The PDK used here is ASAP7 with modified .lib files: the timing, capacitance and power values were changed, while the .lef, .gds and wire RC files are unchanged. All results below are for the modified .lib, and differ from what the original PDK gives.

**config.mk**
```make
export PLATFORM = asap7
export DESIGN_NAME = inv_mixcolumns_iter
export DESIGN_NICKNAME = d
export VERILOG_FILES = /design/src/rtl/aes_pkg.sv /design/src/rtl/inv_mix_single_column.sv /design/src/rtl/inv_mixcolumns_iter.sv
export SDC_FILE = /design/constraint.sdc
export NUM_CORES = 1
export LEC_CHECK = 0
export ABC_AREA = 0
export BUFFER_PORTS_ARGS = -buffer_cell BUFx2_ASAP7_75t_R
export CORE_UTILIZATION = 50
export CORNER = WC
export DETAILED_ROUTE_END_ITERATION = 10
export PLACE_DENSITY = 0.75
export SYNTH_ARGS = -nofsm -noshare
export SYNTH_HDL_FRONTEND = slang
export SYNTH_SLANG_ARGS = --single-unit
export WC_NLDM_LIB_FILES = /design/modified/asap7sc7p5t_AO_RVT_SS_nldm_211120.lib /design/modified/asap7sc7p5t_INVBUF_RVT_SS_nldm_220122.lib /design/modified/asap7sc7p5t_OA_RVT_SS_nldm_211120.lib /design/modified/asap7sc7p5t_SIMPLE_RVT_SS_nldm_211120.lib /design/modified/asap7sc7p5t_SEQ_RVT_SS_nldm_220123.lib
```
**constraint.sdc**
```tcl
# times in ps, capacitances in fF
create_clock -name clk_i -period 830 [get_ports clk_i]
set_clock_uncertainty 20 [all_clocks]
set_input_delay 124.5 -clock clk_i [delete_from_list [all_inputs] [get_ports clk_i]]
set_output_delay 124.5 -clock clk_i [all_outputs]
set_load 5 [all_outputs]
```
**src/rtl/aes_pkg.sv**
```systemverilog
// rtl/aes_pkg.sv - shared AES widths, GF(2^8) constants, helper functions and FSM encoding
// Used by the MixColumns and InvMixColumns datapaths.
// xtime multiplies by x modulo 0x11B.
// gf_mul_const multiplies by one of the small constants used in either matrix.
package aes_pkg;

  localparam int TEXT_WIDTH  = 128;
  localparam int BYTE_WIDTH  = 8;
  localparam int MATRIX_SIZE = 4;
  localparam int COL_WIDTH   = MATRIX_SIZE * BYTE_WIDTH;

  localparam logic [BYTE_WIDTH-1:0] GF_POLY = 8'h1B;
  localparam logic [BYTE_WIDTH-1:0] C_01    = 8'h01;
  localparam logic [BYTE_WIDTH-1:0] C_02    = 8'h02;
  localparam logic [BYTE_WIDTH-1:0] C_03    = 8'h03;
  localparam logic [BYTE_WIDTH-1:0] C_09    = 8'h09;
  localparam logic [BYTE_WIDTH-1:0] C_0B    = 8'h0B;
  localparam logic [BYTE_WIDTH-1:0] C_0D    = 8'h0D;
  localparam logic [BYTE_WIDTH-1:0] C_0E    = 8'h0E;

  typedef enum logic [1:0] {
    ST_IDLE = 2'd0,
    ST_BUSY = 2'd1,
    ST_DONE = 2'd2
  } aes_fsm_e;

  function automatic logic [BYTE_WIDTH-1:0] xtime(input logic [BYTE_WIDTH-1:0] a);
    return {a[BYTE_WIDTH-2:0], 1'b0} ^ (a[BYTE_WIDTH-1] ? GF_POLY : 8'h00);
  endfunction

  // Products come from one shared x2/x4/x8 chain.
  // Only the constants of the forward and inverse matrices are meaningful.
  function automatic logic [BYTE_WIDTH-1:0] gf_mul_const(input logic [BYTE_WIDTH-1:0] a,
                                                         input logic [BYTE_WIDTH-1:0] c);
    logic [BYTE_WIDTH-1:0] x2;
    logic [BYTE_WIDTH-1:0] x4;
    logic [BYTE_WIDTH-1:0] x8;
    logic [BYTE_WIDTH-1:0] r;
    x2 = xtime(a);
    x4 = xtime(x2);
    x8 = xtime(x4);
    case (c)
      C_01:    r = a;
      C_02:    r = x2;
      C_03:    r = x2 ^ a;
      C_09:    r = x8 ^ a;
      C_0B:    r = x8 ^ x2 ^ a;
      C_0D:    r = x8 ^ x4 ^ a;
      C_0E:    r = x8 ^ x4 ^ x2;
      default: r = '0;
    endcase
    return r;
  endfunction

endpackage

```
**src/rtl/inv_mix_single_column.sv**
```systemverilog
// rtl/inv_mix_single_column.sv - combinational InvMixColumns on one 32-bit column
// Ports:
//   col_i : input column, row 0 in [31:24].
//   col_o : transformed column, same layout.
module inv_mix_single_column
  import aes_pkg::*;
(
  input  logic [COL_WIDTH-1:0] col_i,
  output logic [COL_WIDTH-1:0] col_o
);

  logic [BYTE_WIDTH-1:0] a0, a1, a2, a3;
  logic [BYTE_WIDTH-1:0] b0, b1, b2, b3;

  assign {a0, a1, a2, a3} = col_i;

  always_comb begin
    b0 = gf_mul_const(a0, C_0E) ^ gf_mul_const(a1, C_0B) ^ gf_mul_const(a2, C_0D) ^ gf_mul_const(a3, C_09);
    b1 = gf_mul_const(a0, C_09) ^ gf_mul_const(a1, C_0E) ^ gf_mul_const(a2, C_0B) ^ gf_mul_const(a3, C_0D);
    b2 = gf_mul_const(a0, C_0D) ^ gf_mul_const(a1, C_09) ^ gf_mul_const(a2, C_0E) ^ gf_mul_const(a3, C_0B);
    b3 = gf_mul_const(a0, C_0B) ^ gf_mul_const(a1, C_0D) ^ gf_mul_const(a2, C_09) ^ gf_mul_const(a3, C_0E);
  end

  assign col_o = {b0, b1, b2, b3};

endmodule

```
**src/rtl/inv_mixcolumns_iter.sv**
```systemverilog
// rtl/inv_mixcolumns_iter.sv - iterative AES InvMixColumns, COLS_PER_CYCLE columns per clock
// Ports:
//   clk_i, rst_i       : clock and asynchronous active-high reset.
//   state_i/valid_i/ready_o : input state handshake (column 0 in [127:96]).
//   state_o/valid_o/ready_i : result handshake; the result is held until ready_i.
// Legal values of COLS_PER_CYCLE are 1, 2 and 4.
module inv_mixcolumns_iter
  import aes_pkg::*;
#(
  parameter int COLS_PER_CYCLE = 1
) (
  input  logic                  clk_i,
  input  logic                  rst_i,
  input  logic [TEXT_WIDTH-1:0] state_i,
  input  logic                  valid_i,
  output logic                  ready_o,
  output logic [TEXT_WIDTH-1:0] state_o,
  output logic                  valid_o,
  input  logic                  ready_i
);

  // Packed column view of the working register.
  // Column c sits at index 3-c, so the flat bits match the state_i layout.
  typedef logic [MATRIX_SIZE-1:0][COL_WIDTH-1:0] state_cols_t;

  // Value of the counter when the final group of columns is processed.
  localparam logic [1:0] LAST_CNT = 2'(MATRIX_SIZE - COLS_PER_CYCLE);

  aes_fsm_e    fsm_q, fsm_d;
  logic [1:0]  cnt_q, cnt_d;
  state_cols_t work_q, work_d;
  logic        ready_q, ready_d;
  logic        valid_q, valid_d;

  logic [1:0]           col_idx [COLS_PER_CYCLE];
  logic [COL_WIDTH-1:0] col_in  [COLS_PER_CYCLE];
  logic [COL_WIDTH-1:0] col_out [COLS_PER_CYCLE];

  always_comb begin
    for (int i = 0; i < COLS_PER_CYCLE; i++) begin
      col_idx[i] = cnt_q + 2'(i);
      col_in[i]  = work_q[2'd3 - col_idx[i]];
    end
  end

  for (genvar g = 0; g < COLS_PER_CYCLE; g++) begin : g_col
    inv_mix_single_column u_col (
      .col_i (col_in[g]),
      .col_o (col_out[g])
    );
  end

  always_comb begin
    fsm_d   = fsm_q;
    cnt_d   = cnt_q;
    work_d  = work_q;
    ready_d = ready_q;
    valid_d = valid_q;
    case (fsm_q)
      ST_IDLE: begin
        if (valid_i && ready_q) begin
          work_d  = state_i;
          cnt_d   = '0;
          ready_d = 1'b0;
          fsm_d   = ST_BUSY;
        end
      end
      ST_BUSY: begin
        for (int i = 0; i < COLS_PER_CYCLE; i++) begin
          work_d[2'd3 - col_idx[i]] = col_out[i];
        end
        // The counter wraps back to 0 on the last group.
        // The FSM leaves BUSY at the same time.
        cnt_d = cnt_q + 2'(COLS_PER_CYCLE);
        if (cnt_q == LAST_CNT) begin
          valid_d = 1'b1;
          fsm_d   = ST_DONE;
        end
      end
      ST_DONE: begin
        if (ready_i) begin
          valid_d = 1'b0;
          ready_d = 1'b1;
          fsm_d   = ST_IDLE;
        end
      end
      default: begin
        fsm_d   = ST_IDLE;
        cnt_d   = '0;
        ready_d = 1'b1;
        valid_d = 1'b0;
      end
    endcase
  end

  always_ff @(posedge clk_i or posedge rst_i) begin
    if (rst_i) begin
      fsm_q   <= ST_IDLE;
      cnt_q   <= '0;
      work_q  <= '0;
      ready_q <= 1'b1;
      valid_q <= 1'b0;
    end else begin
      fsm_q   <= fsm_d;
      cnt_q   <= cnt_d;
      work_q  <= work_d;
      ready_q <= ready_d;
      valid_q <= valid_d;
    end
  end

  assign ready_o = ready_q;
  assign valid_o = valid_q;
  assign state_o = work_q;

endmodule
```
**asap7_excerpts/config.mk**
```make
# Some lines of asap7/config.mk
# The design's config.mk overrides what is set with ?=.
export DONT_USE_CELLS          = *x1p*_ASAP7* *xp*_ASAP7*
export DONT_USE_CELLS          += SDF* ICG*
export IO_PLACER_H             ?= M4
export IO_PLACER_V             ?= M5
export PLACE_DENSITY ?= 0.60
export MIN_ROUTING_LAYER       ?= M2
export MIN_CLK_ROUTING_LAYER   ?= M4
export MAX_ROUTING_LAYER       ?= M7
```
**asap7_excerpts/tech.lef**
```lef
# Some lines of asap7/lef/asap7_tech_1x_201209.lef
LAYER M1
  TYPE ROUTING ;
  DIRECTION VERTICAL ;
  PITCH 0.036 ;
  WIDTH 0.018 ;
END M1
LAYER M2
  TYPE ROUTING ;
  DIRECTION HORIZONTAL ;
  WIDTH 0.018 ;
  PITCH 0.045 0.036 ;
END M2
LAYER M3
  TYPE ROUTING ;
  DIRECTION VERTICAL ;
  PITCH 0.036 ;
  WIDTH 0.018 ;
END M3
LAYER M4
  TYPE ROUTING ;
  DIRECTION HORIZONTAL ;
  PITCH 0.048 ;
  WIDTH 0.024 ;
END M4
LAYER M5
  TYPE ROUTING ;
  DIRECTION VERTICAL ;
  PITCH 0.048 ;
  WIDTH 0.024 ;
END M5
LAYER M6
  TYPE ROUTING ;
  DIRECTION HORIZONTAL ;
  PITCH 0.064 ;
  WIDTH 0.032 ;
END M6
LAYER M7
  TYPE ROUTING ;
  DIRECTION VERTICAL ;
  PITCH 0.064 ;
  WIDTH 0.032 ;
  TYPE ROUTING ;
  DIRECTION VERTICAL ;
END M7
# Some lines of asap7/lef/asap7sc7p5t_28_R_1x_220121a.lef
SITE asap7sc7p5t
  CLASS CORE ;
  SIZE 0.054 BY 0.270 ;
END asap7sc7p5t
```
**asap7_excerpts/setRC.tcl**
```tcl
# Some lines of asap7/setRC.tcl
# Resistance in kohm and capacitance in fF, per um of wire. Final timing uses extracted values instead.
set_layer_rc -layer M2 -resistance 4.62311E-02 -capacitance 1.84542E-01
set_layer_rc -layer M3 -resistance 3.63251E-02 -capacitance 1.53955E-01
set_layer_rc -layer M4 -resistance 2.03083E-02 -capacitance 1.89434E-01
set_layer_rc -layer M5 -resistance 1.93005E-02 -capacitance 1.71593E-01
set_layer_rc -layer M6 -resistance 1.18619E-02 -capacitance 1.76146E-01
set_layer_rc -layer M7 -resistance 1.25311E-02 -capacitance 1.47030E-01
set_wire_rc -signal -resistance 3.23151E-02 -capacitance 1.73323E-01
set_wire_rc -clock -resistance 5.13971E-02 -capacitance 1.44549E-01
```
**asap7_excerpts/modified/cells.lib**
```liberty
/* modified .lib (not the original values) */
/* Excerpt of the modified library that the flow read. Cells: for some kinds of gate, the type with
   the most total area after synthesis of the first run. Some cells of the worst setup path after
   layout of the first run are included. Delay tables are given for some arcs of that path, cut to
   the rows and columns near its slews and loads. Where several tables fit an arc's edges, the
   slowest sets its delay; tables that set no delay on this path are left out. Further tables are
   examples, with their first few index points only. All files have the units and conditions of the
   first. Everything else is left out. */
/* /design/modified/asap7sc7p5t_AO_RVT_SS_nldm_211120.lib (modified) */
library (asap7sc7p5t_AO_RVT_SS_nldm_211120) {
  delay_model : table_lookup;
  capacitive_load_unit (1,ff);
  leakage_power_unit : "1pW";
  time_unit : "1ps";
  voltage_unit : "1V";
  input_threshold_pct_fall : 50;
  input_threshold_pct_rise : 50;
  nom_voltage : 0.63;
  output_threshold_pct_fall : 50;
  output_threshold_pct_rise : 50;
  slew_lower_threshold_pct_fall : 10;
  slew_lower_threshold_pct_rise : 10;
  slew_upper_threshold_pct_fall : 90;
  slew_upper_threshold_pct_rise : 90;
  lu_table_template (delay_template_7x7_x1) {
    variable_1 : input_net_transition;
    variable_2 : total_output_net_capacitance;
  }
  power_lut_template (power_template_7x7_x1) {
    variable_1 : input_transition_time;
    variable_2 : total_output_net_capacitance;
  }
  cell (AO221x1_ASAP7_75t_R) {
    area : 0.1458;
    leakage_power () {
      value : 1412.91;
    }
    pin (Y) {
      direction : output;
      function : "(A1 * A2) + (B1 * B2) + (C)";
      max_capacitance : 46.08;
      timing () {
        related_pin : "A1";
        timing_sense : positive_unate;
        timing_type : combinational;
        cell_rise (delay_template_7x7_x1) {
          index_1 ("5, 10");
          index_2 ("0.72, 1.44");
          values ( \
            "33.7694, 39.0657", \
            "35.0899, 40.3979" \
          );
        }
      }
      internal_power () {
        related_pin : "C";
        when : "(!A1 * !A2 * !B1 * !B2)";
        rise_power (power_template_7x7_x1) {
          index_1 ("5, 10, 20");
          index_2 ("0.72, 1.44, 2.88");
          values ( \
            "0.114964, 0.118931, 0.122486", \
            "0.113138, 0.117204, 0.120893", \
            "0.108917, 0.112332, 0.115926" \
          );
        }
      }
    }
    pin (A1) {
      direction : input;
      capacitance : 0.415297;
    }
    pin (A2) {
      direction : input;
      capacitance : 0.384435;
    }
    pin (B1) {
      direction : input;
      capacitance : 0.459473;
    }
    pin (B2) {
      direction : input;
      capacitance : 0.428508;
    }
    pin (C) {
      direction : input;
      capacitance : 0.4255;
    }
  }
}
/* /design/modified/asap7sc7p5t_INVBUF_RVT_SS_nldm_220122.lib (modified) */
library (asap7sc7p5t_INVBUF_RVT_SS_nldm_211120) {
  lu_table_template (delay_template_7x7_x1) {
    variable_1 : input_net_transition;
    variable_2 : total_output_net_capacitance;
  }
  cell (BUFx2_ASAP7_75t_R) {
    area : 0.0729;
    leakage_power () {
      value : 2602.54;
    }
    pin (Y) {
      direction : output;
      function : "A";
      max_capacitance : 92.16;
      timing () {
        related_pin : "A";
        timing_sense : positive_unate;
        timing_type : combinational;
        cell_rise (delay_template_7x7_x1) {
          index_1 ("5, 10");
          index_2 ("1.44, 2.88");
          values ( \
            "20.746, 25.2491", \
            "22.3586, 26.8818" \
          );
        }
      }
    }
    pin (A) {
      direction : input;
      capacitance : 0.460915;
    }
  }
  cell (INVx1_ASAP7_75t_R) {
    area : 0.04374;
    leakage_power () {
      value : 792.017;
    }
    pin (Y) {
      direction : output;
      function : "!A";
      max_capacitance : 46.08;
    }
    pin (A) {
      direction : input;
      capacitance : 0.572978;
    }
  }
  cell (INVx3_ASAP7_75t_R) {
    area : 0.0729;
    pin (Y) {
      direction : output;
      function : "!A";
      max_capacitance : 92.16;
      timing () {
        related_pin : "A";
        timing_sense : negative_unate;
        timing_type : combinational;
        cell_fall (delay_template_7x7_x1) {
          index_1 ("80, 160");
          index_2 ("11.52, 23.04, 46.08");
          values ( \
            "45.4382, 64.1617, 97.9115", \
            "62.7525, 88.5036, 126.33" \
          );
        }
      }
    }
    pin (A) {
      direction : input;
      capacitance : 1.62575;
    }
  }
}
/* /design/modified/asap7sc7p5t_OA_RVT_SS_nldm_211120.lib (modified) */
library (asap7sc7p5t_OA_RVT_SS_nldm_211120) {
  lu_table_template (delay_template_7x7_x1) {
    variable_1 : input_net_transition;
    variable_2 : total_output_net_capacitance;
  }
  cell (OA211x2_ASAP7_75t_R) {
    area : 0.11664;
    leakage_power () {
      value : 2020.25;
    }
    pin (Y) {
      direction : output;
      function : "(A1 * B * C) + (A2 * B * C)";
      max_capacitance : 92.16;
      timing () {
        related_pin : "A1";
        timing_sense : positive_unate;
        timing_type : combinational;
        cell_rise (delay_template_7x7_x1) {
          index_1 ("40, 80");
          index_2 ("1.44, 2.88");
          values ( \
            "49.9941, 56.6461", \
            "61.1999, 67.9679" \
          );
        }
      }
      timing () {
        related_pin : "C";
        timing_sense : positive_unate;
        timing_type : combinational;
        when : "(A1 * A2 * B)";
        cell_fall (delay_template_7x7_x1) {
          index_1 ("80, 160");
          index_2 ("1.44, 2.88, 5.76");
          values ( \
            "85.2178, 91.581, 101.731", \
            "112.443, 119.309, 129.847" \
          );
        }
      }
    }
    pin (A1) {
      direction : input;
      capacitance : 0.429892;
    }
    pin (A2) {
      direction : input;
      capacitance : 0.457333;
    }
    pin (B) {
      direction : input;
      capacitance : 0.346695;
    }
    pin (C) {
      direction : input;
      capacitance : 0.356398;
    }
  }
}
/* /design/modified/asap7sc7p5t_SIMPLE_RVT_SS_nldm_211120.lib (modified) */
library (asap7sc7p5t_SIMPLE_RVT_SS_nldm_211120) {
  lu_table_template (delay_template_7x7_x1) {
    variable_1 : input_net_transition;
    variable_2 : total_output_net_capacitance;
  }
  power_lut_template (power_template_7x7_x1) {
    variable_1 : input_transition_time;
    variable_2 : total_output_net_capacitance;
  }
  cell (AND3x1_ASAP7_75t_R) {
    area : 0.08748;
    leakage_power () {
      value : 1628.42;
    }
    pin (Y) {
      direction : output;
      function : "(A * B * C)";
      max_capacitance : 46.08;
      timing () {
        related_pin : "A";
        timing_sense : positive_unate;
        timing_type : combinational;
        cell_rise (delay_template_7x7_x1) {
          index_1 ("5, 10");
          index_2 ("0.72, 1.44, 2.88");
          values ( \
            "27.5085, 32.5128, 41.1943", \
            "28.5469, 33.5216, 42.228" \
          );
        }
      }
    }
    pin (A) {
      direction : input;
      capacitance : 0.400528;
    }
    pin (B) {
      direction : input;
      capacitance : 0.373127;
    }
    pin (C) {
      direction : input;
      capacitance : 0.37255;
    }
  }
  cell (NAND2x1_ASAP7_75t_R) {
    area : 0.08748;
    leakage_power () {
      value : 1621.64;
    }
    pin (Y) {
      direction : output;
      function : "(!A) + (!B)";
      max_capacitance : 46.08;
      timing () {
        related_pin : "A";
        timing_sense : negative_unate;
        timing_type : combinational;
        cell_rise (delay_template_7x7_x1) {
          index_1 ("5, 10");
          index_2 ("0.72, 1.44");
          values ( \
            "14.0395, 18.4912", \
            "15.5816, 20.0715" \
          );
        }
      }
    }
    pin (A) {
      direction : input;
      capacitance : 0.897152;
    }
    pin (B) {
      direction : input;
      capacitance : 0.896711;
    }
  }
  cell (NOR2x1_ASAP7_75t_R) {
    area : 0.08748;
    leakage_power () {
      value : 1609.51;
    }
    pin (Y) {
      direction : output;
      function : "(!A * !B)";
      max_capacitance : 46.08;
    }
    pin (A) {
      direction : input;
      capacitance : 0.705154;
    }
    pin (B) {
      direction : input;
      capacitance : 0.716741;
    }
  }
  cell (NOR2x2_ASAP7_75t_R) {
    area : 0.1458;
    pin (Y) {
      direction : output;
      function : "(!A * !B)";
      max_capacitance : 92.16;
      timing () {
        related_pin : "A";
        timing_sense : negative_unate;
        timing_type : combinational;
        cell_rise (delay_template_7x7_x1) {
          index_1 ("10, 20, 40");
          index_2 ("2.88, 5.76, 11.52, 23.04");
          values ( \
            "17.1051, 24.9768, 40.6049, 71.7786", \
            "19.4882, 27.3898, 43.025, 74.2577", \
            "23.3957, 31.7908, 47.4116, 78.5735" \
          );
        }
      }
    }
    pin (A) {
      direction : input;
      capacitance : 1.3576;
    }
    pin (B) {
      direction : input;
      capacitance : 1.44541;
    }
  }
  cell (OR3x1_ASAP7_75t_R) {
    area : 0.08748;
    leakage_power () {
      value : 1562.26;
    }
    pin (Y) {
      direction : output;
      function : "(A) + (B) + (C)";
      max_capacitance : 46.08;
      timing () {
        related_pin : "A";
        timing_sense : positive_unate;
        timing_type : combinational;
        cell_rise (delay_template_7x7_x1) {
          index_1 ("5, 10");
          index_2 ("0.72, 1.44, 2.88");
          values ( \
            "11.9355, 14.9592, 20.7532", \
            "13.0175, 16.0561, 21.8774" \
          );
        }
      }
    }
    pin (A) {
      direction : input;
      capacitance : 0.362458;
    }
    pin (B) {
      direction : input;
      capacitance : 0.337196;
    }
    pin (C) {
      direction : input;
      capacitance : 0.33754;
    }
  }
  cell (TIEHIx1_ASAP7_75t_R) {
    area : 0.04374;
    leakage_power () {
      value : 1.54607;
    }
    pin (H) {
      direction : output;
      function : "1";
    }
  }
  cell (XNOR2x1_ASAP7_75t_R) {
    area : 0.17496;
    pin (Y) {
      direction : output;
      function : "(A * B) + (!A * !B)";
      max_capacitance : 46.08;
      timing () {
        related_pin : "A";
        timing_sense : positive_unate;
        timing_type : combinational;
        when : "B";
        cell_rise (delay_template_7x7_x1) {
          index_1 ("20, 40");
          index_2 ("2.88, 5.76");
          values ( \
            "32.5906, 40.522", \
            "37.6374, 45.5244" \
          );
        }
      }
    }
    pin (A) {
      direction : input;
      capacitance : 0.933377;
    }
    pin (B) {
      direction : input;
      capacitance : 0.939286;
    }
  }
  cell (XNOR2x2_ASAP7_75t_R) {
    area : 0.16038;
    leakage_power () {
      value : 3575.16;
    }
    pin (Y) {
      direction : output;
      function : "(A * B) + (!A * !B)";
      max_capacitance : 92.16;
      internal_power () {
        related_pin : "B";
        when : "!A";
        rise_power (power_template_7x7_x1) {
          index_1 ("5, 10");
          index_2 ("1.44, 2.88");
          values ( \
            "0.36436, 0.369559", \
            "0.361026, 0.366115" \
          );
        }
      }
    }
    pin (A) {
      direction : input;
      capacitance : 0.604468;
    }
    pin (B) {
      direction : input;
      capacitance : 0.57539;
    }
  }
}
/* /design/modified/asap7sc7p5t_SEQ_RVT_SS_nldm_220123.lib (modified) */
library (asap7sc7p5t_SEQ_RVT_SS_nldm_220123) {
  lu_table_template (delay_template_7x7) {
    variable_1 : input_net_transition;
    variable_2 : total_output_net_capacitance;
  }
  power_lut_template (passive_power_template_7x1) {
    variable_1 : input_transition_time;
  }
  cell (DFFASRHQNx1_ASAP7_75t_R) {
    area : 0.37908;
    leakage_power () {
      value : 4965.44;
    }
    pin (QN) {
      direction : output;
      function : "IQN";
      max_capacitance : 46.08;
      timing () {
        related_pin : "CLK";
        timing_sense : non_unate;
        timing_type : rising_edge;
        cell_rise (delay_template_7x7) {
          index_1 ("10, 20, 40");
          index_2 ("11.52, 23.04");
          values ( \
            "97.5921, 142.884", \
            "99.8637, 145.156", \
            "104.127, 149.472" \
          );
        }
      }
    }
    pin (CLK) {
      direction : input;
      capacitance : 0.403603;
      internal_power () {
        when : "(!D * !RESETN * !SETN * !QN)";
        rise_power (passive_power_template_7x1) {
          index_1 ("5, 10");
          values ( \
            "0.333261, 0.330793" \
          );
        }
      }
    }
    pin (D) {
      direction : input;
      capacitance : 0.490864;
    }
    pin (RESETN) {
      direction : input;
      capacitance : 0.654743;
    }
    pin (SETN) {
      direction : input;
      capacitance : 0.954561;
    }
    ff (IQN,IQNN) {
      clear : "!SETN";
      clocked_on : "CLK";
      next_state : "!D";
      preset : "!RESETN";
    }
  }
}
```
The following results are with the modified .lib, not the original.
== Yosys cells after proc, flatten, opt, wreduce, memory -nomap -nowiden ==
Index checks and enable logic that the tools add are counted.
Word-level totals
  register bits: 134
  bits of input ports: 132
  output and inout bits: 130
  word-level logic and storage cells: 109
Operators by class
  add/subtract/negate cells: 2
  magnitude comparators: 2
  equal/unequal tests: 6
  mux-type cells: 31
  bitwise gates (word level): 51
  reduce and logical (&&, ||, !) cells: 9
Operators with widths (number)
  8-bit bitwise XOR: 47
  128-bit one-hot mux with 2 select lines: 1
  128-bit bitwise mux: 1
  128-bit 2-to-1 mux: 1
  32-bit binary-select mux with 2-bit select: 1
  32-bit demux with 2-bit select: 1
  32-bit 2-to-1 mux: 2
  5-bit 2-to-1 mux: 12
  2-bit one-hot mux with 3 select lines: 2
  3-bit AND reduction: 3
  2-bit 2-to-1 mux: 4
  8-bit by 5-bit bitwise XOR with 8-bit output: 1
  2-bit != test, second input constant: 3
  1-bit one-hot mux with 3 select lines: 2
  2-bit == test, second input constant: 2
  1-bit 2-to-1 mux: 4
  2-bit AND reduction: 2
  2-bit by 3-bit less-than comparator with 1-bit output, second input constant: 1
  1-bit inverter: 3
  2-bit by 1-bit adder with 2-bit output, second input constant: 1
  2-bit by 1-bit == test with 1-bit output, second input constant: 1
  2-bit by 1-bit greater-or-equal comparator with 1-bit output, second input constant: 1
  1-bit logical AND: 2
  2-bit zero test: 1
  2 further kinds: 2

== Logic depth before layout (Yosys ltp) ==
Gate-level depths: netlist of the first run.
  depth after elaboration: 16
  gate-level depth with buffers: 14
  depth with buffers taken out: 10

== By module ==
A second synthesis of the first run with hierarchy kept.
Second synthesis, totals
  cell total of the unflattened synthesis: 1112
  area total of the unflattened synthesis: 155.787 um2
By module, submodules not included
  inv_mixcolumns_iter: instances 1, cells an instance 892, area each 119.935 um2, seq. area each 50.797 um2
  inv_mix_single_column: instances 1, cells an instance 220, area each 35.852 um2, seq. area each 0.000 um2

== Least setup slack after synthesis of the first run ==
Ideal clock, no wire load.
  path kind: register -> register
  from: reg cnt_q[1]
  to: reg work_q, in the netlist state_o[20]
  setup time: 6.4 ps
  data arrival time: 484.4 ps
  data required time: 803.6 ps
  path slack: 319.2 ps
  stages on the path, launching flop included: 13
  buffers on the path: 2
  clock period less this slack: 510.8 ps
  cell sequence: DFFASRHQNx1 INVx3 BUFx3 OA211x2 NOR2x1 XNOR2x2 XNOR2x1 XOR2x1 XNOR2x1 XNOR2x1 XNOR2x2 AO221x1 BUFx3
Between the ends
  word-level cells in the longest chain between the ends: 14
  elaborated cells between the ends (all ways): 43
  classes of those cells: add/sub (1); order compare (2); mux (17); bitwise (22); reduce/logical (1)
Ends and longest elaborated chain
  from (decl): line inv_mixcolumns_iter.sv:30  | logic [1:0] cnt_q, cnt_d;
  from (signal assigned): line inv_mixcolumns_iter.sv:105  | cnt_q <= cnt_d;
  2-bit subtractor (*): line inv_mixcolumns_iter.sv:42, inv_mixcolumns_iter.sv:70
  32-bit binary-select mux with 2-bit select: line inv_mixcolumns_iter.sv:42  | col_in[i] = work_q[2'd3 - col_idx[i]];
  32-bit 2-to-1 mux (not written as such): line inv_mixcolumns_iter.sv:42
  8-bit bitwise XOR: line aes_pkg.sv:28  | return {a[BYTE_WIDTH-2:0], 1'b0} ^ (a[BYTE_WIDTH-1] ? GF_POLY : 8'h00);
  5-bit 2-to-1 mux or 8-bit bitwise XOR (tied branches): line aes_pkg.sv:28
  8-bit bitwise XOR or 5-bit 2-to-1 mux (tied branches): line aes_pkg.sv:28
  8-bit bitwise XOR: line aes_pkg.sv:28
  8-bit bitwise XOR (2 in series): line aes_pkg.sv:49  | C_0E: r = x8 ^ x4 ^ x2;
  8-bit bitwise XOR (3 in series): line inv_mix_single_column.sv:19  | b1 = gf_mul_const(a0, C_09) ^ gf_mul_const(a1, C_0E) ^ gf_mul_const(a2, C_0B) ^ gf_mul_const(a3, C_0D);
  128-bit bitwise mux (*): line inv_mixcolumns_iter.sv:70  | work_d[2'd3 - col_idx[i]] = col_out[i];
  128-bit one-hot mux with 2 select lines (*): line inv_mixcolumns_iter.sv:59  | case (fsm_q)
  to (signal assigned): line inv_mixcolumns_iter.sv:106  | work_q <= work_d;
  to (decl): line inv_mixcolumns_iter.sv:31  | state_cols_t work_q, work_d;
Mark *: on every way between the ends. The rest lies on a longest branch, timed or not. The select of a mux whose other input is x is not followed.
A chain may end at the register's enable or synchronous reset.

== Worst setup path after layout of the first run ==
  from: reg cnt_q[1]
  to: reg work_q, in the netlist state_o[92]
Between the ends
  word-level cells in the longest chain between the ends: 14
  elaborated cells between the ends (all ways): 43
  classes of those cells: add/sub (1); order compare (2); mux (17); bitwise (22); reduce/logical (1)
Ends and longest elaborated chain
  2-bit subtractor (*): line inv_mixcolumns_iter.sv:42, inv_mixcolumns_iter.sv:70
  32-bit binary-select mux with 2-bit select: line inv_mixcolumns_iter.sv:42
  32-bit 2-to-1 mux (not written as such): line inv_mixcolumns_iter.sv:42
  8-bit bitwise XOR: line aes_pkg.sv:28
  5-bit 2-to-1 mux or 8-bit bitwise XOR (tied branches): line aes_pkg.sv:28
  8-bit bitwise XOR or 5-bit 2-to-1 mux (tied branches): line aes_pkg.sv:28
  8-bit bitwise XOR: line aes_pkg.sv:28
  8-bit bitwise XOR, on equally long branches (2 in series): line aes_pkg.sv:49, aes_pkg.sv:47
  8-bit bitwise XOR (3 in series): line inv_mix_single_column.sv:18  | b0 = gf_mul_const(a0, C_0E) ^ gf_mul_const(a1, C_0B) ^ gf_mul_const(a2, C_0D) ^ gf_mul_const(a3, C_09);
  128-bit bitwise mux (*): line inv_mixcolumns_iter.sv:70
  128-bit one-hot mux with 2 select lines (*): line inv_mixcolumns_iter.sv:59
Marked as above.

== Cells and area after synthesis of the first run, for the excerpt's cell types ==
Cells by type
  DFFASRHQNx1: number 134, total area 50.797 um2
  XNOR2x2: number 124, total area 19.887 um2
  AO221x1: number 119, total area 17.350 um2
  BUFx2: number 161, total area 11.737 um2
  XNOR2x1: number 49, total area 8.573 um2
  OA211x2: number 67, total area 7.815 um2
  NOR2x1: number 83, total area 7.261 um2
  NAND2x1: number 72, total area 6.299 um2
  INVx1: number 135, total area 5.905 um2
  AND3x1: number 58, total area 5.074 um2
  NOR2x2: number 15, total area 2.187 um2
  OR3x1: number 6, total area 0.525 um2
  INVx3: number 1, total area 0.073 um2
  TIEHIx1: number 1, total area 0.044 um2
  types not in the excerpt (14): number 101, total area 13.720 um2
  all cells: number 1126, total area 157.245 um2

== Worst setup path after layout of the first run, arc by arc ==
Loads are pin plus wire capacitance. Wire resistance can move a delay away from a plain table lookup.
Launch
  path kind: register -> register
  clock arrival at the launching flip-flop: 100.3 ps
Arc by arc
  DFFASRHQNx1: pins CLK->QN, transitions rise->rise, input wire delay 0.0 ps, input transition 19.3 ps, output load 14.38 fF, cell delay 109.2 ps, arrival at the output 209.4 ps
  INVx3: pins A->Y, transitions rise->fall, input wire delay 0.8 ps, input transition 140.3 ps, output load 21.37 fF, cell delay 74.9 ps, arrival at the output 285.1 ps
  OA211x2: pins C->Y, transitions fall->fall, input wire delay 7.5 ps, input transition 106.8 ps, output load 1.39 fF, cell delay 94.1 ps, arrival at the output 386.7 ps
  NOR2x2: pins A->Y, transitions fall->rise, input wire delay 0.1 ps, input transition 26.2 ps, output load 6.44 fF, cell delay 29.9 ps, arrival at the output 416.7 ps
  XNOR2x1: pins B->Y, transitions rise->rise, input wire delay 1.3 ps, input transition 47.7 ps, output load 4.73 fF, cell delay 42.4 ps, arrival at the output 460.4 ps
  XNOR2x1: pins B->Y, transitions rise->rise, input wire delay 0.4 ps, input transition 64.6 ps, output load 1.92 fF, cell delay 37.1 ps, arrival at the output 497.8 ps
  XOR2x1: pins B->Y, transitions rise->rise, input wire delay 0.3 ps, input transition 35.8 ps, output load 2.31 fF, cell delay 36.3 ps, arrival at the output 534.5 ps
  XNOR2x1: pins B->Y, transitions rise->rise, input wire delay 0.1 ps, input transition 37.3 ps, output load 2.68 fF, cell delay 35.0 ps, arrival at the output 569.6 ps
  XNOR2x1: pins B->Y, transitions rise->rise, input wire delay 0.2 ps, input transition 40.5 ps, output load 2.00 fF, cell delay 33.5 ps, arrival at the output 603.4 ps
  XNOR2x1: pins A->Y, transitions rise->rise, input wire delay 0.2 ps, input transition 33.2 ps, output load 3.13 fF, cell delay 36.4 ps, arrival at the output 640.0 ps
  OA211x2: pins A1->Y, transitions rise->rise, input wire delay 0.6 ps, input transition 45.6 ps, output load 0.84 fF, cell delay 48.8 ps, arrival at the output 689.3 ps
End of the path
  data arrival time: 689.4 ps
  data required time: 886.3 ps
  path slack: 196.9 ps

The following results are with the modified .lib, not the original.
==> out/qor.yml, run 1 <==
floorplan:
  die_h_um: 19.73
  ios: 262
  die_area_sq_um: 389.4
  die_x_um: 19.73
  start_util_pct: 50.74
  coreArea_sq_um: 309.9
  rows: 65
sta:
  fmax_mhz: 1580
  post-route-period-util_pct: 76.27
  worstMarginPinSlew_ps: 236.0
  period_needed_ps: 633.1
  setup_viol: 0
  rsz0062_at_grt: "false"
  fin_setup_tns_ps: 0
  drv_slew: 0
  relSlewSlack_pct: 26.24
  final_hold_viol_count: 0
setup_path:
  cp.arrival_ps: 689
  rr_startpoint: "cnt_q[1]"
  required_ps: 886
  critPathKind: "flop to flop"
  rr_worst_depth: 10
  cp-start-kind: "flop"
  reg2reg_to: "state_o[92]"
  reg2reg_slack_ps: 197
  cp_max_fo: 35
  crit_path_end_kind: "flop"
cts:
  htreeDepth: 4
  clk_pin_slew_ps: 19
  clockBufferDepth: 2
  cts_hold_buffers: 0
  clock_latency_ps: 102
  tritoncts: "built"
  cts_made_buffers: 17
  cts_sinks: 134
  root_buffer: "BUFx4"
  ctsResizeCount: 0
  cts_setup_buffers: 0
logic_synthesis:
  yosys.area.top_type_share_pct: 32.30
  synth_warnings: 1
  synth-main-ff-cell: "DFFASRHQNx1"
  synth.top_cells.by_area: "DFFASRHQNx1 32%, XNOR2x2 13%, AO221x1 11%, BUFx2 7.5%, XNOR2x1 5.5%"
  async_reset_ff_share_pct: 100.0
  yosysUniqueCellTypes: 28
  synth_seq_area_share_pct: 32.30
  avgSynthCellArea_sq_um: 0.1396
  synth_common_cells: "161 x BUFx2, 135 x INVx1, 134 x DFFASRHQNx1"
  synth_seq_cells: 134
  synth_cells: 1126
  synth_area_sq_um: 157.2
  yosys.area.top_type: "DFFASRHQNx1"
  yosysMostFrequentCell: "BUFx2"
placed_design:
  hpwl_um: 3032
  gp_congestion: 0.5975
  portBuffers: 261
run_status:
  status: "finished clean"
global_route:
  grt_first_pass_wirelength_um: 5930
  grtUsagem2_pct: 28.79
  gr-total-overflow: 0
  grt_use_m4_pct: 3.920
  grt_max_degree: 100
  grt-busiest-layer: "M2"
  grt_usage_pct: 12.51
  grt_use_m3_pct: 25.21
  grt_pass1_vias: 10440
finish:
  regArea_sq_um: 50.80
  n_fill_cell: 1589
  syn2layout_area_growth_pct: 11.80
  final_nets: 1490
  diodes: 0
  multi_input_area_sq_um: 84.52
  drive_above_1_share_pct: 40.22
worst_hold_path:
  min_from: "ready_i"
  min_path_type: "primary input to flop"
  hold_depth: 3
  min_to: "fsm_q[1]"
job:
  cap_viol_max_count: 0
routing:
  drtPass1Iterations: 4
  avgViaCountPerCell: 7.598
  vias: 11400
  drt-total-wl_um: 4070
  wire_per_inst_um: 2.713
  drt_iter0_markers: 418
  drc: 0
  drtAntennaViolNets: 0
## final cells by class
cell class              count  area share (%)
repair buffers            272           11.50
clock inverters            11          0.5308
inverters                 136           3.417
flip-flops and latches    134           28.89
tie cells                 134           3.334
clock buffers              20           2.090
multi-input cells         663           48.08
well taps                 130           2.156
## state kept, by name, summed over array words and instances (netlist names)
register and cells:
cnt_q 2, fsm_q 2, ready_o 1, state_o 128, valid_o 1
## layer usage
| metal | vias up | wire, um |
|---|---|---|
| M1 | 3892 | - |
| M2 | 6132 | 1338 |
| M3 | 1199 | 1934 |
| M4 | 174 | 625 |
| M5 | 0 | 172 |
| M6 | 0 | 0 |
| M7 | - | 0 |
## cells by family after synthesis
kind of cell	synth area share, %
xor+xnor	22.16
simple gates	14.08
other cells	0.02782
buf+inv	13.92
compound gates	17.52
flops	32.30
## stage by stage
step | cell area, sq um | utilization [%] | hold slack (ps) | std cells | setup slack, ps
6_report | 175.8 | 56.73 | 29.65 | 1500 | 196.9
3_3_place_gp | 171.2 | 55.24 | 32.40 | 1469 | 220.1
3_5_place_dp | 171.2 | 55.24 | 33.35 | 1469 | 213.7
4_1_cts | 175.8 | 56.73 | 27.22 | 1500 | 207.0
2_1_floorplan | 163.1 | - | 30.51 | 1259 | 64.11
5_1_grt | 175.8 | 56.73 | 24.24 | 1500 | 180.5
## worst max-delay path by stage
stage | startpoint | end | slack (ps) | depth (start not counted)
after floorplan | rst_i | ready_o | 64 | 1
after global placement | cnt_q[1] | state_o[92] | 220 | 10
after detailed placement | cnt_q[1] | state_o[92] | 214 | 10
after CTS | cnt_q[1] | state_o[92] | 207 | 10
after global routing | cnt_q[1] | state_o[92] | 180 | 10
final | cnt_q[1] | state_o[92] | 197 | 10
## critical path, stage by stage, from the launching register on
cell	delay (ps)
DFFASRHQNx1	109
INVx3	75
OA211x2	94
NOR2x2	30
XNOR2x1	42
XNOR2x1	37
XOR2x1	36
XNOR2x1	35
XNOR2x1	34
XNOR2x1	36
OA211x2	49
## placed cells by master (no fill, tap or decap), drive strengths merged, types with 5 or more instances in the layout
cell | synthesis | final
OR2 | 5 | 5
OA211 | 67 | 67
NAND2 | 72 | 72
OR3 | 6 | 6
DFFASRHQN | 134 | 134
AO21 | 11 | 11
AO221 | 119 | 119
INV | 136 | 147
BUF | 192 | 292
AOI22 | 5 | 5
XNOR2 | 173 | 173
NOR2 | 98 | 98
TIEHI | 1 | 134
AND3 | 58 | 58
XOR2 | 39 | 39
Power of run 1 is left out: the tool's default activity adds up to more than one toggle a clock period on the data nets, which glitch-free logic cannot reach.
==> run 2: changes to the inputs <==
==> constraint.sdc (replaced) <==
# times in ps, capacitances in fF
create_clock -name clk_i -period 600 [get_ports clk_i]
set_clock_uncertainty 20 [all_clocks]
set_input_delay 90 -clock clk_i [delete_from_list [all_inputs] [get_ports clk_i]]
set_output_delay 90 -clock clk_i [all_outputs]
set_load 5 [all_outputs]
The following results are with the modified .lib, not the original.
==> run 2 against run 1 <==
Core utilization is 0.25 points higher. Register-to-register slack worse by 160 ps. Die area stayed put. Cell area is 0.45% higher. Critical path type unchanged. Count of clock-buffer cells in the layout is 2 lower. Cell count is 0.60% higher. Worst hold slack worse by 25 ps.
==> out/qor.yml, run 2 (synthesized netlist as in run 1, its figures left out) <==
run_status:
  status: "finished clean"
floorplan:
  rows: 65
  die_h_um: 19.73
  coreArea_sq_um: 309.9
  die_x_um: 19.73
  ios: 262
  start_util_pct: 50.74
  die_area_sq_um: 389.4
setup_path:
  required_ps: 657
  cp.arrival_ps: 619
  crit_start: "cnt_q[0]"
  crit_path_end_kind: "flop"
  critPathKind: "flop to flop"
  cp-start-kind: "flop"
  rr_startpoint: "cnt_q[0]"
  cp_max_fo: 52
sta:
  worstMarginPinSlew_ps: 225.7
  rsz0062_at_grt: "false"
  setup_viol: 0
  fmax_mhz: 1778
  final_hold_viol_count: 0
  drv_slew: 0
  post-route-period-util_pct: 93.75
  period_needed_ps: 562.5
  fin_setup_tns_ps: 0
  relSlewSlack_pct: 29.47
cts:
  htreeDepth: 4
  root_buffer: "BUFx4"
  tritoncts: "built"
  cts_setup_buffers: 0
  cts_made_buffers: 17
  clockBufferDepth: 2
  cts_sinks: 134
  clock_latency_ps: 103
  clk_pin_slew_ps: 19
finish:
  n_fill_cell: 1607
  diodes: 0
  utilization_pct: 56.98
  syn2layout_area_growth_pct: 12.30
  drive_above_1_share_pct: 40.61
  layout_common_cells: "263 x BUFx2, 134 x INVx1, 134 x DFFASRHQNx1, 134 x TIEHIx1, 124 x XNOR2x2"
  final_nets: 1499
  largest_reg_flops: 128
  multi_input_area_sq_um: 84.52
  layout_commonest_cell: "BUFx2"
  regArea_sq_um: 50.80
placed_design:
  portBuffers: 261
  gp_congestion: 0.6019
  hpwl_um: 3043
routing:
  drc: 0
  drt-total-wl_um: 4036
  drtPass1Iterations: 5
  drt_iter0_markers: 517
  dr_wl_m4_um: 580
  drtAntennaViolNets: 0
  vias: 11440
  avgViaCountPerCell: 7.581
  wl_m2_um: 1359
  wire_per_inst_um: 2.675
  wl_m3_um: 1937
  dr.max_layer_used: "M5"
global_route:
  grt_pass1_vias: 10410
  grt_first_pass_wirelength_um: 5902
  grt_max_degree: 82
  grt_usage_pct: 12.40
  gr-total-overflow: 0
job:
  cap_viol_max_count: 0
worst_hold_path:
  min_path_type: "primary input to asynchronous set/reset pin"
-- run 2: timing repair --
action,in CTS,in global routing
resized for setup,0,0
hold buffers,2,0
endpoints found under the hold margin,2,0
-- run 2: per-stage QoR --
step           instances  hold WS (ps)  area [sq um]  worst slack [ps]
2_1_floorplan       1259         30.51         163.1             89.23
3_3_place_gp        1476         32.29         172.0             70.19
3_5_place_dp        1476         32.86         172.0             57.95
4_1_cts             1509         4.060         176.6             50.99
5_1_grt             1509        0.8755         176.6             29.36
6_report            1509         4.446         176.6             37.51
-- run 2: area by class of cell --
class	count	area share, %
clock buffers	18	1.973
clock inverters	13	0.5697
inverters	136	3.418
multi-input cells	663	47.86
flip-flops and latches	134	28.76
well taps	130	2.147
tie cells	134	3.319
repair buffers	281	11.95
-- run 2: per-layer routing --
metal  vias up  GRT usage [%]
M1        3903              -
M2        6244          28.54
M3        1120          25.16
M4         173          3.658
M5           0          3.232
M6           0              0
M7           -              0
-- run 2: worst max-delay path: stages, from the launching register on --
cell         delay (ps)
DFFASRHQNx1          60
BUFx6f               46
NAND2x1              22
OA211x2              63
NOR2x2               27
XNOR2x2              58
XNOR2x1              28
XNOR2x1              28
XNOR2x1              28
XNOR2x1              35
XNOR2x1              38
OA211x2              49
-- run 2: worst paths after layout --
path | end | slack [ps] | cells after the start
max | state_o[92] | 38 | 11
min | state_o[126] | 4 | 2
max reg2reg | state_o[92] | 38 | 11
min reg2reg | state_o[23] | 33 | 1
max in group asynchronous | state_o[76] | 408 | 3
min in group clk_i | state_o[32] | 6 | 2
Power of run 2 is left out for the same reason.
==> run 3: changes to the inputs <==
--- a/config.mk
+++ b/config.mk
@@ -7,10 +7,11 @@
 export LEC_CHECK = 0
 export ABC_AREA = 0
 export BUFFER_PORTS_ARGS = -buffer_cell BUFx2_ASAP7_75t_R
+export CORE_MARGIN = 3
 export CORE_UTILIZATION = 50
 export CORNER = WC
 export DETAILED_ROUTE_END_ITERATION = 10
-export PLACE_DENSITY = 0.75
+export PLACE_DENSITY = 0.82
 export SYNTH_ARGS = -nofsm -noshare
 export SYNTH_HDL_FRONTEND = slang
 export SYNTH_SLANG_ARGS = --single-unit
The following results are with the modified .lib, not the original.
==> run 3 against run 2 <==
Core utilization increased by 1.5 points. Die area increased by 45%. First-iteration DRC count decreased by 2.3%. Worst hold slack improved by 1.1 ps. Wire length increased by 17%. Register-to-register slack got worse by 6 ps. Cell count increased by 0.33%. Maximum frequency decreased by 1.1%. Setup slack got worse by 6.5 ps. Sequential share of layout area decreased by 0.32 points.
==> out/qor.yml, run 3 (synthesized netlist as in run 1, its figures left out) <==
sta:
  final_hold_viol_count: 0
  period_needed_ps: 569.0
  hold_slack_ps: 5.503
  post-route-period-util_pct: 94.83
  setup_viol: 0
  setup_ws_ps: 31.03
  worstMarginPinSlew_ps: 271.0
  relSlewSlack_pct: 15.32
  fmax_mhz: 1758
  drv_slew: 0
  rsz0062_at_grt: "false"
  fin_setup_tns_ps: 0
floorplan:
  coreArea_sq_um: 305.1
  rows: 64
  start_util_pct: 51.53
  die_h_um: 23.73
  die_x_um: 23.73
  die_area_sq_um: 563.3
  ios: 262
placed_design:
  dp_slack_ps: 43.02
  placed_area_sq_um: 172.1
  portBuffers: 261
  gp_congestion: 0.5740
  hpwl_um: 3660
global_route:
  grt_first_pass_wirelength_um: 6663
  grt_max_degree: 93
  grt_pass1_vias: 10390
  gr-total-overflow: 0
  grt_usage_pct: 9.788
setup_path:
  cpPeakStageDelay_ps: 59
  critPathKind: "flop to flop"
  crit_slowest_cell: "OA211x2"
  cp-start-kind: "flop"
  path_cells: "BUFx6f -> BUFx3 -> NAND2x1 -> OA211x2 -> NOR2x2 -> XNOR2x1 -> XNOR2x1 -> XNOR2x1 -> XNOR2x2 -> XNOR2x2 -> XNOR2x1 -> AO221x1"
  reg2reg_slack_ps: 31
  crit_path_end_kind: "flop"
  required_ps: 658
  cp_max_fo: 18
  cp.arrival_ps: 627
  cpMostUsedCell: "XNOR2x1"
finish:
  design_area_sq_um: 178.6
  drive_above_1_share_pct: 40.91
  layout_common_cells: "268 x BUFx2, 134 x INVx1, 134 x DFFASRHQNx1, 134 x TIEHIx1, 124 x XNOR2x2"
  layout_commonest_cell: "BUFx2"
  n_fill_cell: 1588
  syn2layout_area_growth_pct: 13.58
  diodes: 0
  final_nets: 1506
  largest_reg_flops: 128
routing:
  drtAntennaViolNets: 0
  drt-total-wl_um: 4733
  wl_m2_um: 1386
  vias: 11570
  avgViaCountPerCell: 7.639
  drt_iter0_markers: 505
  wire_per_inst_um: 3.126
  dr_wl_m4_um: 835
  drc: 0
  drtPass1Iterations: 5
  wl_m3_um: 2129
cts:
  cts_made_buffers: 17
  ctsResizeCount: 0
  tritoncts: "built"
  root_buffer: "BUFx4"
  clk_pin_slew_ps: 20
  cts_setup_buffers: 0
  clockBufferDepth: 2
  cts_hold_buffers: 2
  htreeDepth: 4
  clock_latency_ps: 104
  cts_sinks: 134
run_status:
  status: "finished clean"
job:
  cap_viol_max_count: 0
worst_hold_path:
  min_path_type: "primary input to flop"
run 3: per-layer routing:
| metal | track usage, % | vias to the layer above |
|---|---|---|
| M1 | - | 3923 |
| M2 | 19.53 | 6237 |
| M3 | 18.42 | 1177 |
| M4 | 5.516 | 226 |
| M5 | 4.782 | 2 |
| M6 | 0 | 0 |
| M7 | 0 | - |
run 3: layout make-up:
class	instances	area [sq um]	share of cell area (%)
repair buffers	288	21.70	12.15
clock inverters	8	0.6124	0.3429
clock buffers	23	5.351	2.996
flip-flops and latches	134	50.80	28.44
multi-input cells	663	84.52	47.32
well taps	128	3.732	2.090
inverters	136	6.036	3.380
tie cells	134	5.861	3.282
run 3: through the flow:
step	instances	util [%]
5_1_grt	1514	58.53
3_3_place_gp	1476	56.41
2_1_floorplan	1259	-
6_report	1514	58.53
3_5_place_dp	1476	56.41
4_1_cts	1509	58.41
run 3: path summary, 6_finish.rpt:
kind                        startpoint      endpoint  cells past startpoint
max                           cnt_q[0]   state_o[12]                     12
min                        state_i[79]   state_o[79]                      2
max reg2reg                   cnt_q[0]   state_o[12]                     12
min reg2reg                state_o[72]   state_o[72]                      1
max in group asynchronous        rst_i  state_o[111]                      3
min in group asynchronous        rst_i   state_o[26]                      2
run 3: critical path, delay by kind of cell, from the launching register on:
family,cells,cell delay (ps)
flip-flops,1,58
buffers and inverters,2,89
XOR/XNOR,6,225
AND/OR/NAND/NOR,2,44
AO/OA/AOI/OAI,2,103
Power of run 3 is left out for the same reason.
